===== config.mk =====
export PLATFORM = asap7
export DESIGN_NAME = multicycle_sequencer
export DESIGN_NICKNAME = d
export VERILOG_FILES = /design/src/rtl/seq_pkg.sv /design/src/rtl/seq_uop_rom.sv /design/src/rtl/multicycle_sequencer.sv
export SDC_FILE = /design/constraint.sdc
export NUM_CORES = 1
export LEC_CHECK = 0
export BUFFER_PORTS_ARGS = -buffer_cell BUFx4_ASAP7_75t_R
export CORE_UTILIZATION = 30
export CORNER = TC
export CTS_CLUSTER_SIZE = 14
export DETAILED_ROUTE_END_ITERATION = 6
export SYNTH_ARGS = -nofsm -noshare
export SYNTH_HDL_FRONTEND = slang
export SYNTH_SLANG_ARGS = --single-unit

===== constraint.sdc =====
# times in ps, capacitances in fF
create_clock -name clk -period 560 [get_ports clk]
set_input_delay 140 -clock clk [delete_from_list [all_inputs] [get_ports clk]]
set_output_delay 140 -clock clk [all_outputs]
set_load 2 [all_outputs]

===== src/rtl/seq_pkg.sv =====
// Shared types and encodings for the multi-cycle instruction sequencer.
package seq_pkg;

  typedef enum logic [2:0] {OpNone, OpAdd32, OpMul, OpPush, OpPop} op_e;

  typedef enum logic {StIdle, StRun} state_e;

  localparam logic [1:0] ModeData  = 2'b00;
  localparam logic [1:0] ModeStack = 2'b11;

  localparam logic [3:0] OpcAdd32 = 4'b0011;
  localparam logic [3:0] OpcMul   = 4'b1110;

  localparam logic [3:0] ExeAdd   = 4'b0010;
  localparam logic [3:0] ExeAdc   = 4'b0011;
  localparam logic [3:0] ExeSub   = 4'b0100;
  localparam logic [3:0] ExeMulLo = 4'b1100;
  localparam logic [3:0] ExeMulHi = 4'b1101;

  typedef struct packed {
    logic       valid;
    logic [3:0] exe_cmd;
    logic       mem_read;
    logic       mem_write;
    logic       wb_en;
    logic       sp_sel;
    logic       hi_sel;
    logic       carry_hold;
    logic       last;
  } uop_t;

  function automatic op_e decode_op(input logic [1:0] mode, input logic [3:0] opcode,
                                    input logic status);
    op_e op;
    op = OpNone;
    if (mode == ModeData && opcode == OpcAdd32) op = OpAdd32;
    else if (mode == ModeData && opcode == OpcMul) op = OpMul;
    else if (mode == ModeStack) op = status ? OpPop : OpPush;
    return op;
  endfunction

endpackage


===== src/rtl/seq_uop_rom.sv =====
// Combinational micro-op table: (op class, step index) -> control bits.
module seq_uop_rom
  import seq_pkg::*;
#(
  parameter int unsigned MUL_LATENCY = 3
) (
  input  op_e        op_i,
  input  logic [1:0] step_i,
  output uop_t       uop_o
);

  localparam logic [1:0] MulLast = 2'(MUL_LATENCY - 1);

  always_comb begin
    uop_o = '0;
    case (op_i)
      OpAdd32: begin
        uop_o.valid = 1'b1;
        if (step_i == 2'd0) begin
          uop_o.exe_cmd    = ExeAdd;
          uop_o.carry_hold = 1'b1;
        end else begin
          uop_o.exe_cmd = ExeAdc;
          uop_o.wb_en   = 1'b1;
          uop_o.hi_sel  = 1'b1;
          uop_o.last    = 1'b1;
        end
      end
      OpMul: begin
        if (step_i == 2'd0) begin
          uop_o.valid   = 1'b1;
          uop_o.exe_cmd = ExeMulLo;
          uop_o.wb_en   = 1'b1;
        end else if (step_i == MulLast) begin
          uop_o.valid   = 1'b1;
          uop_o.exe_cmd = ExeMulHi;
          uop_o.wb_en   = 1'b1;
          uop_o.hi_sel  = 1'b1;
          uop_o.last    = 1'b1;
        end
        // Middle steps only wait on the multiplier pipeline.
      end
      OpPush: begin
        uop_o.valid = 1'b1;
        if (step_i == 2'd0) begin
          uop_o.exe_cmd = ExeSub;
          uop_o.wb_en   = 1'b1;
          uop_o.sp_sel  = 1'b1;
        end else begin
          uop_o.exe_cmd   = ExeAdd;
          uop_o.mem_write = 1'b1;
          uop_o.last      = 1'b1;
        end
      end
      OpPop: begin
        uop_o.valid   = 1'b1;
        uop_o.exe_cmd = ExeAdd;
        uop_o.wb_en   = 1'b1;
        if (step_i == 2'd0) begin
          uop_o.mem_read = 1'b1;
        end else begin
          uop_o.sp_sel = 1'b1;
          uop_o.last   = 1'b1;
        end
      end
      default: uop_o = '0;
    endcase
  end

endmodule


===== src/rtl/multicycle_sequencer.sv =====
// Multi-cycle instruction sequencer (ADD32/MUL/PUSH/POP) beside the ID control unit.
// Optional saturating performance counters are enabled by defining SEQ_PERF_CNT_EN.
module multicycle_sequencer
  import seq_pkg::*;
#(
  parameter int unsigned MUL_LATENCY = 3,
  parameter int unsigned SP_STEP     = 4
) (
  input  logic       clk,
  input  logic       rst,
  input  logic [1:0] mode,
  input  logic [3:0] opcode,
  input  logic       status,
  input  logic       hazard,
  input  logic       stall,
  input  logic       flush,
  output logic       seq_active,
  output logic       uop_valid,
  output logic [1:0] step,
  output logic [3:0] exe_cmd,
  output logic       mem_read,
  output logic       mem_write,
  output logic       wb_en,
  output logic       sp_sel,
  output logic       hi_sel,
  output logic       carry_hold,
  output logic [3:0] sp_offset,
  output logic       freeze
`ifdef SEQ_PERF_CNT_EN
  ,
  output logic [15:0] seq_count,
  output logic [15:0] freeze_cycles
`endif
);

  state_e     state_q, state_d;
  op_e        op_q, op_d, op_dec, rom_op;
  logic [1:0] cnt_q, cnt_d, rom_step;
  uop_t       uop;
  logic       issue, run_ok, run_go;

  assign op_dec    = decode_op(mode, opcode, status);
  assign sp_offset = 4'(SP_STEP);

  // rst gates the zero-latency issue path so outputs drop during reset.
  assign issue  = rst && (state_q == StIdle) && (op_dec != OpNone) && !hazard && !stall && !flush;
  assign run_ok = (state_q == StRun) && (op_q != OpNone);
  assign run_go = run_ok && !flush && !stall;

  assign rom_op   = (state_q == StRun) ? op_q : op_dec;
  assign rom_step = (state_q == StRun) ? cnt_q : 2'd0;

  seq_uop_rom #(
    .MUL_LATENCY(MUL_LATENCY)
  ) u_rom (
    .op_i  (rom_op),
    .step_i(rom_step),
    .uop_o (uop)
  );

  always_ff @(posedge clk or negedge rst) begin
    if (!rst) begin
      state_q <= StIdle;
      op_q    <= OpNone;
      cnt_q   <= 2'd0;
    end else begin
      state_q <= state_d;
      op_q    <= op_d;
      cnt_q   <= cnt_d;
    end
  end

  always_comb begin
    state_d = state_q;
    op_d    = op_q;
    cnt_d   = cnt_q;
    case (state_q)
      StIdle: begin
        if (issue) begin
          state_d = StRun;
          op_d    = op_dec;
          cnt_d   = 2'd1;
        end
      end
      StRun: begin
        if (!run_ok || flush || (run_go && uop.last)) begin
          state_d = StIdle;
          op_d    = OpNone;
          cnt_d   = 2'd0;
        end else if (run_go) begin
          cnt_d = cnt_q + 2'd1;
        end
      end
      default: begin
        state_d = StIdle;
        op_d    = OpNone;
        cnt_d   = 2'd0;
      end
    endcase
  end

  always_comb begin
    seq_active = 1'b0;
    uop_valid  = 1'b0;
    step       = 2'd0;
    exe_cmd    = 4'd0;
    mem_read   = 1'b0;
    mem_write  = 1'b0;
    wb_en      = 1'b0;
    sp_sel     = 1'b0;
    hi_sel     = 1'b0;
    carry_hold = 1'b0;
    freeze     = 1'b0;
    if (issue || run_ok) begin
      seq_active = 1'b1;
      step       = rom_step;
      if (issue || run_go) begin
        uop_valid  = uop.valid;
        exe_cmd    = uop.exe_cmd;
        mem_read   = uop.mem_read;
        mem_write  = uop.mem_write;
        wb_en      = uop.wb_en;
        sp_sel     = uop.sp_sel;
        hi_sel     = uop.hi_sel;
        carry_hold = uop.carry_hold;
        freeze     = !uop.last;
      end else if (!flush) begin
        freeze = 1'b1;
      end
    end
  end

`ifdef SEQ_PERF_CNT_EN
  logic [15:0] seq_count_q, seq_count_d, freeze_cycles_q, freeze_cycles_d;

  always_comb begin
    seq_count_d     = seq_count_q;
    freeze_cycles_d = freeze_cycles_q;
    if (run_go && uop.last && (seq_count_q != 16'hFFFF)) seq_count_d = seq_count_q + 16'd1;
    if (freeze && (freeze_cycles_q != 16'hFFFF)) freeze_cycles_d = freeze_cycles_q + 16'd1;
  end

  always_ff @(posedge clk or negedge rst) begin
    if (!rst) begin
      seq_count_q     <= 16'd0;
      freeze_cycles_q <= 16'd0;
    end else begin
      seq_count_q     <= seq_count_d;
      freeze_cycles_q <= freeze_cycles_d;
    end
  end

  assign seq_count     = seq_count_q;
  assign freeze_cycles = freeze_cycles_q;
`endif

endmodule


=== Yosys cells after proc, flatten, opt, wreduce, memory -nomap -nowiden ===
Cells that the tools add are included.

* Flip-flop bits (word level): 6
* Input bits: 12
* Output and inout bits: 19
* Word-level logic and storage cells: 98

* Add/sub/neg operators: 1
* Equal/unequal tests: 11
* Mux-type cells: 55
* Bitwise operators: 1
* Reduce and logical (&&, ||, !) cells: 27

{| class="wikitable"
|+ Operator list
! operator !! number
|-
| 1-bit two-way mux || 29
|-
| 3-bit two-way mux || 8
|-
| 5-bit case mux with 4 select lines || 1
|-
| 2-bit two-way mux || 6
|-
| 1-bit logical AND || 11
|-
| 5-bit two-way mux || 2
|-
| 4-bit two-way mux || 2
|-
| 1-bit case mux with 2 select lines || 4
|-
| 3-bit by 2-bit equality test with 1-bit output, second input constant || 2
|-
| 3-bit case mux with 2 select lines || 1
|-
| 3-bit nonzero test || 2
|-
| 1-bit logical NOT || 5
|-
| 2-bit equality test, second input constant || 2
|-
| 4-bit by 2-bit equality test with 1-bit output, second input constant || 1
|-
| 4-bit equality test, second input constant || 1
|-
| 2-bit logical NOT || 2
|-
| 1-bit logical OR || 4
|-
| 1-bit case mux with 4 select lines || 1
|-
| 2-bit case mux with 2 select lines || 1
|-
| 2-bit AND reduction || 2
|-
| 3-bit by 1-bit equality test with 1-bit output, second input constant || 1
|-
| 3-bit equality test, second input constant || 1
|-
| 3-bit by 1-bit != test with 1-bit output, second input constant || 1
|-
| 3-bit OR reduction || 1
|-
| 4 further kinds || 4
|}

=== Depth between registers and ports, before layout ===
Gate-level depths: netlist of the first run.

* Depth in word-level cells: 12
* Depth in mapped cells: 9
* Gate-level depth less buffers: 7

=== Hierarchy ===
From an unflattened synthesis of the first run, not the netlist that was laid out.

* Cells, all modules: 110
* Area, all modules: 12.203 um2

{| class="wikitable"
|+ Modules (own cells, without submodules)
! module !! times used !! cells each !! area an instance (um2) !! seq. area each (um2)
|-
| multicycle_sequencer || 1 || 78 || 9.040 || 2.274
|-
| seq_uop_rom || 1 || 32 || 3.164 || 0.000
|}

=== Worst setup path before layout of the first run ===
OpenSTA, ideal clock, no wires.

* Kind: input-to-output
* From: input port mode[0]
* To: output port exe_cmd[0]
* Data arrival time: 362.9 ps
* Data required time: 420.0 ps
* Slack: 57.1 ps
* Cell stages on the path: 9
* Path buffers: 2
* Cells stage by stage: OR2x2 -> OR4x1 -> AO22x2 -> BUFx6f -> NOR3x1 -> AND2x2 -> AO21x1 -> AND2x2 -> BUFx2

* Longest elaborated chain between the ends: 12
* Elaborated cells between the ends (all ways): 22
* Those cells by class: eq/ne (5); mux (7); reduce/logical (10)

{| class="wikitable"
|+ RTL lines
! item !! RTL line !! RTL
|-
| start: declaration || multicycle_sequencer.sv:11 || <nowiki>input logic [1:0] mode,</nowiki>
|-
| 2-bit equality test or 2-bit logical NOT (tied branches) || seq_pkg.sv:38, seq_pkg.sv:36, seq_pkg.sv:37 ||
|-
| 3-bit two-way mux or 1-bit logical AND (tied branches) || seq_pkg.sv:38, seq_pkg.sv:37 ||
|-
| 3-bit two-way mux || seq_pkg.sv:37 || <nowiki>else if (mode == ModeData && opcode == OpcMul) op = OpMul;</nowiki>
|-
| 3-bit two-way mux (*) || seq_pkg.sv:36 || <nowiki>if (mode == ModeData && opcode == OpcAdd32) op = OpAdd32;</nowiki>
|-
| parallel branches: the longest is 7 deep, another holds 5-bit case mux with 4 select lines || - ||
|-
| 4-bit two-way mux (*) || multicycle_sequencer.sv:114 || <nowiki>if (issue || run_ok) begin</nowiki>
|-
| end: declaration || multicycle_sequencer.sv:20 || <nowiki>output logic [3:0] exe_cmd,</nowiki>
|}

Every way passes the cells marked *.

=== Worst setup path in the final report of the first run ===
* From: input port mode[0]
* To: output port freeze

* Longest elaborated chain between the ends: 12
* Elaborated cells between the ends (all ways): 24
* Those cells by class: eq/ne (5); mux (7); reduce/logical (12)

{| class="wikitable"
|+ RTL lines
! item !! RTL line !! RTL
|-
| 2-bit equality test or 2-bit logical NOT (tied branches) || seq_pkg.sv:38, seq_pkg.sv:36, seq_pkg.sv:37 ||
|-
| 3-bit two-way mux or 1-bit logical AND (tied branches) || seq_pkg.sv:38, seq_pkg.sv:37 ||
|-
| 3-bit two-way mux || seq_pkg.sv:37 ||
|-
| 3-bit two-way mux (*) || seq_pkg.sv:36 ||
|-
| parallel branches: the longest is 7 deep, another holds 3-bit two-way mux || - ||
|-
| 1-bit two-way mux (*) || multicycle_sequencer.sv:114 ||
|-
| end: declaration || multicycle_sequencer.sv:28 || <nowiki>output logic freeze</nowiki>
|}

Marks and branches as above.

==> flow_results.org, run 1 <==
** Worst setup path
- In this run the register-to-register setup slack is between 200 and 250 ps.
- The largest individual stage delay along the critical path comes from the cell OR4x1.
- At the worst endpoint, the required time is 420 ps.
- Startpoint kind of the worst setup timing path :: input pin
- Critical Setup Path Class :: in2out
- Most prevalent standard cell on the critical path :: BUFx4
- Cell family with most CP delay :: simple AND/OR/NAND/NOR gates
- The critical path runs through a total of 8 cells.
- Traced cell by cell, the critical path runs through BUFx4, OR2x2, OR4x1, AO22x2, OR3x1, OA31x2, AO21x1, BUFx4.
- Of all nets on the critical path, the largest fanout is 7.
- Reg-to-Reg Start :: state_q$_DFF_PN0_
- Counting cells, the worst reg-to-reg path comes to 7.
- Endpoint kind of the worst setup timing path :: primary output
- Data arrives at the worst endpoint at 405 ps.
- Largest stage delay, worst path :: 45 ps
- Buf/Inv on CP :: 2
- End of the worst register-to-register path :: op_q[0]$_DFFE_PN0P_

** Floorplan
- For this design the top-level I/O count stands at 31.
- Row generation in the floorplan step produced 22 rows.
- Starting density of the core :: about a third
- Core Box Area :: approximately 36 µm²
- Full die area :: approximately 67 µm²
- The die is ~8.2 µm wide.
- Measured along the y axis, the die boundary spans around 8.2 µm.

** Timing
- The clock arrives with approximately 1.4 ps of skew.
- Tmin final :: 545.1 ps
- Max Freq :: 1.835 GHz
- Endpoints failing hold :: 0
- For the pin with the worst max-slew slack, the measured transition is slightly below 60 ps.
- Slew Limit Fails :: 0
- After routing, the total negative slack on setup checks comes to 0 ps.
- Measured against its own limit, the worst slew margin works out to about four fifths.
- The final critical path takes up a little under 100% of the cycle.
- RSZ-0062 raised after global routing :: false
- Setup Viol. Count Final :: 0

** Clock network
- Count of cells resized by post-cts repair :: 0
- Maximum buffer depth of the clock tree :: 2
- CTS built an H-tree with a depth of 1.
- Post-CTS setup-driven buffer insertion count :: 0
- Clock tree synthesis selected as its root buffer the cell BUFx2.
- TritonCTS created 3 clock buffers.
- Number of buffers inserted for hold repair after clock tree synthesis :: 0
- After clock tree synthesis, the clock-pin slew on the worst setup and hold paths is about 11 ps.
- TritonCTS built the clock tree.
- Number of sinks handled by clock tree synthesis :: 6
- Clock insertion delay at the later pin of the skew report :: between 30 and 40 ps

** Cells and area
- Summing all non-filler instances in the final layout gives an area of between 15 and 20 µm².
- Of the cells placed in the final design, the portion with a size suffix greater than 1 is a little under half.
- Summing all multi-input logic gate instances after layout gives between 7 and 8 µm².
- Net count, final :: around 150
- Storage element area :: roughly 2.3 µm²
- 0 antenna diodes ended up in the layout.
- Filler Cells Inserted :: between 200 and 250
- Syn-to-layout area delta :: 35.76%

** Power
- Switching portion of total power :: about 35%
- Total net switching power :: approximately 14 µW
- Gate power share :: approximately 40%
- In this run the static leakage power is ~15 nW.
- In this run, flip-flops and latches consume 36.8% of the power.
- Total power per unit cell area :: roughly 2600 nW/µm²
- Share of power burned in the clock network :: approximately a quarter
- Internal cell power :: between 20 and 30 µW
- The worst-case IR drop observed on VDD is 0.5236 mV.

** Yosys
- In the synthesized netlist the async set-or-reset flop fraction comes to 100.0%.
- Synth top area cells :: DFFASRHQNx1, AO21x1, AND2x2, AND3x1, NOR2x1
- In this run, distinct cell masters in the synthesized netlist total 33.
- The commonest cells after synthesis are AO21x1, INVx1, AND2x2.
- Leading register cell type out of synthesis :: DFFASRHQNx1
- Synthesized instance count :: 100
- The synthesized design contains 6 register bits.
- Warnings from Yosys :: 1
- Cell area after synthesis :: roughly 11 µm²
- Share of the yosys chip area belonging to registers :: between 10% and 20%
- Yosys top cell area share :: 19.92%
- Of all cell types, the one taking the most synthesized area is DFFASRHQNx1.
- Each instance of the synthesized netlist takes up on average roughly 0.11 µm².

** Routing
- Via-to-Cell Ratio :: about 5.6
- Antenna-violating nets left :: 0
- Via total after detailed routing :: between 900 and 1000
- Average routed wire per standard cell :: between 1 and 1.5 µm
- The first routing iteration left 16 violations.
- Wires add up to between 200 and 250 µm.
- For this run, design rule violations remaining after detail routing come to 0.
- The routed design uses around 110 µm of M3 wire.
- Post-route M2 wirelength :: between 80 and 90 µm
- Router iterations before antenna repair :: 4
- Wire segments on M4 add up to 25 µm in the final route.
- Top routing layer in use :: M5

** Place
- DP Area :: 15.28 µm²
- Detailed placement ended at an HPWL of 212.7 µm.
- Placer congestion estimate :: 0.4722
- Port buffering added 26 buffers.

** Global routing
- The via count of the first global-routing pass is 946.
- The first global-routing pass estimated 384 µm of wire.
- Maximum number of pins on one net before global-route repair :: 9
- Total grt overflow :: 0
- Global routing used under 10% of the available tracks across all layers.

** Hold path
- Worst hold path stage count :: 2
- Worst Hold Path EP :: op_q[0]$_DFFE_PN0P_
- The min-delay analysis places its worst path in the category reg2reg.
- Launch instance of the worst min-delay path :: op_q[0]$_DFFE_PN0P_

** Run status
- Status :: finished, final reports clean

** Flow run
- The tool flagged a number of max-cap violations equal to 0.
## worst reg2reg max path: cells and delay by family, from the launching register on
kind	cells	stage delay [ps]
and+or+nand+nor	3	114
buffers and inverters	1	34
DFF	1	77
AOI/OAI and AO/OA	3	90
## power groups by stage
stage / clock (mW) / sequential (mW) / combinational [mW]
global placement: 0 / 0.0149 / 0.0156
finish: 0.00949 / 0.0148 / 0.0158
CTS: 0.00966 / 0.0148 / 0.0158
detailed placement: 0 / 0.0150 / 0.0157
global route: 0.0101 / 0.0150 / 0.0166
floorplan: 0 / 0.0146 / 0.0120
## registers in the layout, indices dropped and copies added, names as in the netlist
signal	cells
cnt_q	2
op_q	3
state_q	1
## stage by stage
step	hold slack, ps	util, %	std cells	total power [mW]	worst slack [ps]
after global placement	74.62	42.16	174	0.03056	19.37
after floorplan	71.51	-	108	0.02655	57.10
after detailed placement	76.44	42.16	174	0.03076	16.71
after global routing	76.83	42.76	177	0.04167	9.460
after CTS	76.06	42.76	177	0.04028	15.52
final	76.30	42.76	177	0.04009	14.93
## area by class of cell
| class | count | share of cell area [%] |
|---|---|---|
| Multi-Input combinational cell | 75 | 51.18 |
| Timing Repair Buffer | 29 | 18.81 |
| Sequential cell | 6 | 14.68 |
| Tap cell | 44 | 8.278 |
| Inverter | 10 | 2.822 |
| Tie cell | 10 | 2.822 |
| Clock buffer | 3 | 1.411 |
## kinds of logic after synthesis
| kind of cell | after synthesis | share of synthesized area [%] |
|---|---|---|
| buf+inv | 17 | 9.834 |
| other cells | 2 | 0.7663 |
| compound gates | 33 | 33.72 |
| flops | 6 | 19.92 |
| simple gates | 41 | 34.36 |
| xor+xnor | 1 | 1.405 |
## per-layer routing
layer	track usage, %	vias up
M1	-	409
M2	8.955	504
M3	8.777	70
M4	1.300	15
M5	2.339	0
M6	0	0
M7	0	-
## cell usage in the layout, fill, tap and decap left out
| cell | synthesis | layout |
|---|---|---|
| AND2x2 | 9 | 9 |
| AND3x1 | 7 | 7 |
| AND4x2 | 2 | 2 |
| AO21x1 | 10 | 10 |
| AO221x1 | 2 | 2 |
| AO221x2 | 1 | 1 |
| AO22x1 | 1 | 1 |
| AO22x2 | 2 | 2 |
| AO32x1 | 2 | 2 |
| AOI211x1 | 1 | 1 |
| AOI21x1 | 4 | 4 |
| AOI22x1 | 1 | 1 |
| BUFx2 | 5 | 3 |
| BUFx3 | 0 | 3 |
| BUFx4 | 0 | 26 |
| DFFASRHQNx1 | 6 | 6 |
| INVx1 | 10 | 10 |
| NAND2x1 | 4 | 4 |
| NOR2x1 | 7 | 7 |
| NOR3x1 | 2 | 2 |
| OA211x2 | 1 | 1 |
| OA21x2 | 5 | 5 |
| OA31x2 | 1 | 1 |
| OAI21x1 | 2 | 2 |
| OR2x2 | 3 | 3 |
| OR2x4 | 2 | 2 |
| OR3x1 | 2 | 2 |
| OR4x1 | 1 | 1 |
| OR4x2 | 1 | 1 |
| OR5x1 | 1 | 1 |
| TIEHIx1 | 1 | 7 |
| TIELOx1 | 1 | 3 |
| XOR2x2 | 1 | 1 |
## how the worst max path moves through the flow
| stage | start | end | slack [ps] |
|---|---|---|---|
| after CTS | mode[0] | freeze | 16 |
| after detailed placement | mode[0] | freeze | 17 |
| after global routing | mode[1] | freeze | 9 |
| after floorplan | mode[0] | exe_cmd[0] | 57 |
| after global placement | mode[0] | freeze | 19 |
| final | mode[0] | freeze | 15 |
No activity file was read; power rests on OpenSTA's default activity.
==> run 2, diff against run 1 <==
==> constraint.sdc (replaced) <==
# times in ps, capacitances in fF
create_clock -name clk -period 560 [get_ports clk]
set_input_delay 168 -clock clk [delete_from_list [all_inputs] [get_ports clk]]
set_output_delay 168 -clock clk [all_outputs]
set_load 2 [all_outputs]
==> flow_results.org, run 2 (synthesis gave the netlist of run 1 again) <==
** Timing
- Max Freq :: 1.770 GHz (-3.5%)
- The worst clock skew on the final layout was 1.370 ps (-0.07395 ps).
- Setup repair after global routing could not meet its margin everywhere.
- Tightest Pin Transition :: 95.12 ps (+35.83 ps)
- Setup Viol. Count Final :: 4 (+4)
- The number of hold-slack violations in the final timing report was 0 (unchanged).
- The number of slew-limit violations in the final report is 0 (unchanged).
- The worst slew slack as a fraction of its limit was 70.28% (-11 points).
- The aggregate negative setup slack is -11.39 ps (-11.39 ps).
- Tmin final :: 565.1 ps (+20.03 ps)
- The part of the cycle the worst path needs was 100.9% (+3.6 points).
- Worst-case setup margin in the final layout :: -5.103 ps (-20.03 ps)
- Hold slack final :: 73.89 ps (-2.410 ps)

** Clock network
- The maximum level of the CTS H-tree was 1 (unchanged).
- Clock insertion delay at the later pin of the skew report :: 35 ps (about the same)
- Number of sinks handled by clock tree synthesis :: 6 (unchanged)
- The cell sitting at the root of the clock tree is a BUFx2.
- The number of buffers inserted during clock tree synthesis came to 3 (unchanged).
- The buffer levels on the longest clock path was 2 (unchanged).
- Number of buffers inserted for hold repair after clock tree synthesis :: 0 (unchanged)
- The clock-pin slew reported for the worst setup and hold paths after clock tree synthesis is 11 ps (about the same).
- TritonCTS built the clock tree.

** Worst setup path
- The largest fanout on the critical path is 5 (-2).
- The path depth of the worst reg2reg path was 8 (+1).
- The worst setup path is of the in2out kind.
- The required time at the endpoint of the critical path came to 392 ps (-28 ps).
- Register-to-register setup slack :: 198 ps (-39 ps)
- Endpoint kind of the worst setup timing path :: primary output
- In this run the critical register-to-register path is captured at cnt_q[1]$_DFFE_PN0P_.
- Arrival time reported for the critical path endpoint :: 397 ps (-8 ps)
- Reg-to-Reg Start :: state_q$_DFF_PN0_
- Startpoint kind of the worst setup timing path :: input pin

** Place
- The global placer's final weighted congestion came to 0.4950 (+4.8%).
- The post-detailed-placement half-perimeter wirelength was 228.9 µm (+7.6%).
- The total placed cells including tap cells came to 196 (+13%).
- Post-placement setup slack :: -27.20 ps (-43.91 ps)
- The cell area after placement came to 17.32 µm² (+13%).
- PortBufs :: 26 (unchanged)

** Floorplan
- The vertical die dimension came to 8.168 µm (unchanged).
- The horizontal die dimension was 8.168 µm (unchanged).
- Number of ports placed on the die boundary :: 31 (unchanged)
- The core outline area was 36.25 µm² (unchanged).
- The number of core rows is 22 (unchanged).
- Starting density of the core :: 31.50% (unchanged)
- Full die area :: 66.72 µm² (unchanged)

** Cells and area
- Net count, final :: 171 (+16%)
- Largest register FFs :: 3 (unchanged)
- Relative to the synthesized area, the layout overhead comes to 61.43%.
- Post-layout util :: 50.84% (+8.1 points)
- Filler Cells Inserted :: 210 (+2.4%)
- Leaving out fill and tap cells, the most frequent cell in the layout is BUFx3.
- The proportion of layout cells with a drive suffix above 1 was 54.78% (+9.7 points).
- The library cells used most frequently in the layout, excluding fill and tap cells, are BUFx3, BUFx4, INVx1, AO21x1, BUFx6f.
- In the final layout, the registers with the most flip-flops are op_q: 3 flops, cnt_q: 2 flops, state_q: 1 flops.
- Final instance area :: 18.43 µm² (+19%)
- Ant diodes :: 0 (unchanged)
- Register containing the most flip-flops in the final layout :: op_q
- The final cell count without fillers was 201 (+14%).

** Power
- The ratio of total power to cell area came to 2419 nW/µm² (-6.5%).
- The total design power was 44.59 µW (+11%).
- Total leakage power :: 20.45 nW (+38%)
- The maximum resistive drop on vdd was 0.5178 mV (-1.1%).

** Hold path
- The path with the worst hold slack has its endpoint at op_q[0]$_DFFE_PN0P_.
- Worst min path class :: reg2reg
- Launch instance of the worst min-delay path :: op_q[0]$_DFFE_PN0P_
- Worst hold path stage count :: 2 (unchanged)

** Routing
- Antenna-violating nets left :: 0 (unchanged)
- The number of search-and-repair iterations in the first detailed-routing pass is 4 (unchanged).
- DR DRC count :: 0 (unchanged)
- The routed length per placed instance came to 1.323 µm (-1.6%).
- Via total after detailed routing :: 1090 (+9.2%)
- Via-to-Cell Ratio :: 5.423 (-3.8%)
- The total wirelength of the detailed-routed design came to 266 µm (+12%).
- Iter 0 DRT Violations :: 19 (+3)

** Global routing
- Maximum number of pins on one net before global-route repair :: 13 (+4)
- The overall track demand over capacity in global routing came to 5.051% (+0.69 points).
- The via count of the first global-routing pass is 1067 (+13%).
- First-pass GRT wire length :: 447 µm (+16%)
- Total grt overflow :: 0 (unchanged)

** Flow run
- The number of max-cap violations came to 0 (unchanged).

** Run status
- The flow ran to the end, but the final reports show violations.
- Violated checks :: setup timing
run 2: cell count changes in the layout (fill, tap and decap cells not counted):
cell and change:
NOR2x2 +1, BUFx3 +19, BUFx6f +10, BUFx12f +1, BUFx4 -9, NAND2x2 +1
NAND2x1 -1, NOR2x1 -1, BUFx4f +3
run 2: worst max-delay path by stage:
| stage | startpoint | end | slack (ps) |
|---|---|---|---|
| final | mode[1] | wb_en | -5 |
| after global routing | mode[1] | wb_en | -11 |
| after CTS | mode[1] | freeze | -4 |
| after detailed placement | mode[1] | wb_en | -27 |
| after global placement | mode[1] | wb_en | -23 |
| after floorplan | mode[0] | exe_cmd[0] | 1 |
run 2: timing repair:
| action | in CTS | in global routing |
|---|---|---|
| pin swaps | 13 | 7 |
| resized for setup | 18 | 3 |
| setup buffers | 1 | 1 |
| endpoints found under the setup margin | 12 | 7 |
| endpoints found under the hold margin | 0 | 0 |
run 2: metal layers:
layer / vias to the layer above / wire length [µm] / GRT usage (%)
M2: 557 / 100 / 10.07
M4: 17 / 23 / 1.486
M3: 59 / 127 / 10.55
M5: 0 / 15 / 2.534
M7: - / 0 / 0
M1: 457 / - / -
M6: 0 / 0 / 0
run 2: final cells by class:
type,count,area (µm²),share of cell area (%)
clock buffer,3,0.2187,1.187
multi-input combinational,75,8.048,43.67
sequential,6,2.274,12.34
timing repair buffer,53,5.730,31.09
tie,10,0.4374,2.373
tap,44,1.283,6.962
inverter,10,0.4374,2.373
run 2: where the power goes:
part           internal [mW]  switching (mW)  total (mW)
Combinational         0.0117         0.00853      0.0202
Clock                0.00541         0.00414     0.00955
Sequential            0.0123         0.00255      0.0148
Total                 0.0293          0.0152      0.0446
run 2: critical path: stages:
cell	delay, ps
BUFx12f	13
OR2x2	25
OR4x1	38
AO22x2	37
BUFx6f	23
NOR2x2	10
AO21x1	23
OR2x2	21
OA21x2	21
BUFx6f	16
==> run 3, diff against run 2 <==
Settings changed: CORE_UTILIZATION 30 to 51, PLACE_DENSITY set to 0.81.
==> flow_results.org, run 3 (synthesis gave the netlist of run 1 again) <==
** Run status
- The run finished, with violations left.
- The final reports fail on setup timing.

** Timing
- The post-route worst setup slack is -5.461 ps (-0.3583 ps).
- The number of hold-slack violations in the final timing report is 0 (unchanged).
- Final worst clock skew :: 1.349 ps (-0.02143 ps)
- Tmin final :: 565.5 ps (+0.3583 ps)
- The number of slew-limit violations in the final report is 0 (unchanged).
- The worst slew slack as a fraction of its limit is 71.28% (+1.0 points).
- The maximum clock frequency is 1.768 GHz (about the same).
- Setup Viol. Count Final :: 4 (unchanged)
- Fraction of the cycle the final worst path needs :: 101.0% (about the same)
- Setup repair after global routing could not meet its margin everywhere.
- Tightest Pin Transition :: 91.91 ps (-3.208 ps)

** Floorplan
- The initial core utilization is 52.94% (+21 points).
- Site Rows :: 17 (-23%)
- The horizontal die dimension is 6.731 µm (-18%).
- Core Box Area :: 21.56 µm² (-41%)
- Number of ports placed on the die boundary :: 31 (unchanged)
- The vertical die dimension was 6.731 µm (-18%).
- Full die area :: 45.31 µm² (-32%)

** Place
- DP Area :: 16.65 µm² (-3.9%)
- The quantity of I/O buffers inserted on ports came to 26 (unchanged).
- The global placer's final weighted congestion came to 0.4838 (-2.3%).
- The worst setup timing slack at the placement stage was -25.57 ps (+1.627 ps).
- Estimated wirelength of the detail-placed design :: 233.4 µm (+2.0%)

** Power
- Total power per unit cell area :: 2488 nW/µm² (+2.8%)
- The combinational cell fraction of total power came to 44.6% (-0.7 points).
- Maximum vdd drop :: 0.7222 mV (+39%)
- Share of power burned in the clock network :: 21.7% (+0.3 points)
- The switching power summed over all nets is 15.68 µW (+3.0%).
- Switching portion of total power :: 35.30% (+1.2 points)
- The cell internal power dissipation came to 28.70 µW (-2.2%).
- The relative contribution of sequential cells to total power was 33.7% (+0.5 points).
- The reported leakage power was 19.95 nW (-2.4%).

** Cells and area
- Final instance area :: 17.85 µm² (-3.2%)
- Leaving out fill and tap cells, the most frequent cell in the layout is BUFx3.
- Largest register FFs :: 3 (unchanged)
- The largest registers in the layout are op_q: 3 flops, cnt_q: 2 flops, state_q: 1 flops.
- The antenna diode count is 0 (unchanged).
- Net count, final :: 170 (-0.58%)
- Share of final-layout standard cells stronger than drive strength 1 :: 53.85% (-0.93 points)
- Commonest non-fill, non-tap cells in the layout :: BUFx3, BUFx4, INVx1, AO21x1, AND2x2
- op_q holds more flip-flops than any other register.
- From synthesis to final layout, the design area changed by 56.32%.

** Routing
- Router iterations before antenna repair :: 2 (-2)
- The total wirelength of the detailed-routed design came to 285 µm (+7.1%).
- The mean number of vias per cell was 5.911 (+9.0%).
- The routed length per placed instance came to 1.500 µm (+13%).
- Iter 0 DRT Violations :: 16 (-3)
- The number of routed nets with antenna violations was 0 (unchanged).
- The post-detailed-route DRC marker count is 0 (unchanged).
- Via total after detailed routing :: 1123 (+3.0%)

** Global routing
- The first-pass GRT wire length came to 447 µm (unchanged).
- Total grt overflow :: 0 (unchanged)
- Maximum number of pins on one net before global-route repair :: 13 (unchanged)
- Tot GR Track Use :: 7.877% (+2.8 points)
- Vias in the first global route :: 1085 (+1.7%)

** Clock network
- Clock tree from TritonCTS :: done
- Clk root buf :: BUFx2
- The number of clock sinks was 6 (unchanged).
- Cts bufs inserted :: 3 (unchanged)
- The clock latency at the later pin of the worst-skew pair is 36 ps (about the same).
- The clock-pin slew reported for the worst setup and hold paths after clock tree synthesis was 12 ps (about the same).
- CTS H-Tree Depth :: 1 (unchanged)
- The buffer levels on the longest clock path was 2 (unchanged).

** Worst setup path
- The arrival time of the worst setup path was 397 ps (about the same).
- The critical path is of the in2out type.
- The required time at the endpoint of the critical path came to 392 ps (about the same).
- STA classifies the critical path startpoint as an input pin.
- The worst setup path is captured at a primary output.
- The slack of the worst reg-to-reg path came to 204 ps (+6 ps).
- Maximum fanout count along the critical path :: 6 (+1)

** Hold path
- Worst min path class :: reg2reg

** Flow run
- The number of max-cap violations was 0 (unchanged).
run 3: changes by cell type in the layout (fill, tap and decap cells not counted), sizes merged:
cell,delta
BUF,-1
run 3: path summary, 6_finish.rpt:
path / from / cells after the start / endpoint
min in group asynchronous: rst / 2 / cnt_q[0]$_DFFE_PN0P_
hold reg to reg: op_q[0]$_DFFE_PN0P_ / 2 / op_q[0]$_DFFE_PN0P_
setup reg to reg: state_q$_DFF_PN0_ / 8 / cnt_q[1]$_DFFE_PN0P_
max in group asynchronous: rst / 2 / op_q[1]$_DFFE_PN0P_
hold / removal: op_q[0]$_DFFE_PN0P_ / 2 / op_q[0]$_DFFE_PN0P_
setup / recovery: opcode[2] / 9 / wb_en
run 3: critical path, cell delays in order:
cell      delay [ps]
BUFx4f            16
OR2x2             23
OR4x2             52
AOI211x1          25
BUFx3             29
AND3x1            26
OR2x2             19
OA21x2            21
BUFx6f            16
run 3: power groups by stage:
stage,combinational [mW],sequential [mW],clock (mW)
finish,0.0198,0.0150,0.00965
global route,0.0204,0.0151,0.0102
CTS,0.0192,0.0148,0.00980
floorplan,0.0120,0.0146,0
global placement,0.0177,0.0148,0
detailed placement,0.0181,0.0150,0
run 3: timing repair:
action	in CTS	in global routing
hold buffers	0	0
setup endpoints to repair	8	6
setup buffers	3	1
resized for setup	15	3
pin swaps	13	7
run 3: layout make-up:
type / count / area [µm²]
Multi-Input combinational cell: 75 / 7.990
Sequential cell: 6 / 2.274
Timing Repair Buffer: 52 / 5.497
Clock buffer: 3 / 0.2187
Tie cell: 10 / 0.4374
Inverter: 10 / 0.4374
Tap cell: 34 / 0.9914
Fill cell: 112 / 3.718
run 3: per-layer routing:
layer | global-route usage, % | up-vias | wire length (µm)
M7 | 0 | - | 0
M2 | 13.29 | 581 | 83
M1 | - | 455 | -
M3 | 18.90 | 67 | 155
M6 | 0 | 0 | 0
M5 | 2.985 | 0 | 14
M4 | 2.624 | 20 | 32
run 3: through the flow:
step / instances / setup TNS [ps] / utilization, % / total power [mW] / hold WS [ps]
detailed placement: 183 / -108.3 / 77.21 / 0.03313 / 77.00
global placement: 183 / -91.65 / 77.21 / 0.03253 / 73.89
global route: 190 / -47.60 / 82.76 / 0.04566 / 78.17
finish: 190 / -21.00 / 82.76 / 0.04440 / 76.62
floorplan: 108 / 0 / - / 0.02655 / 71.51
CTS: 189 / -8.350 / 81.74 / 0.04383 / 76.57
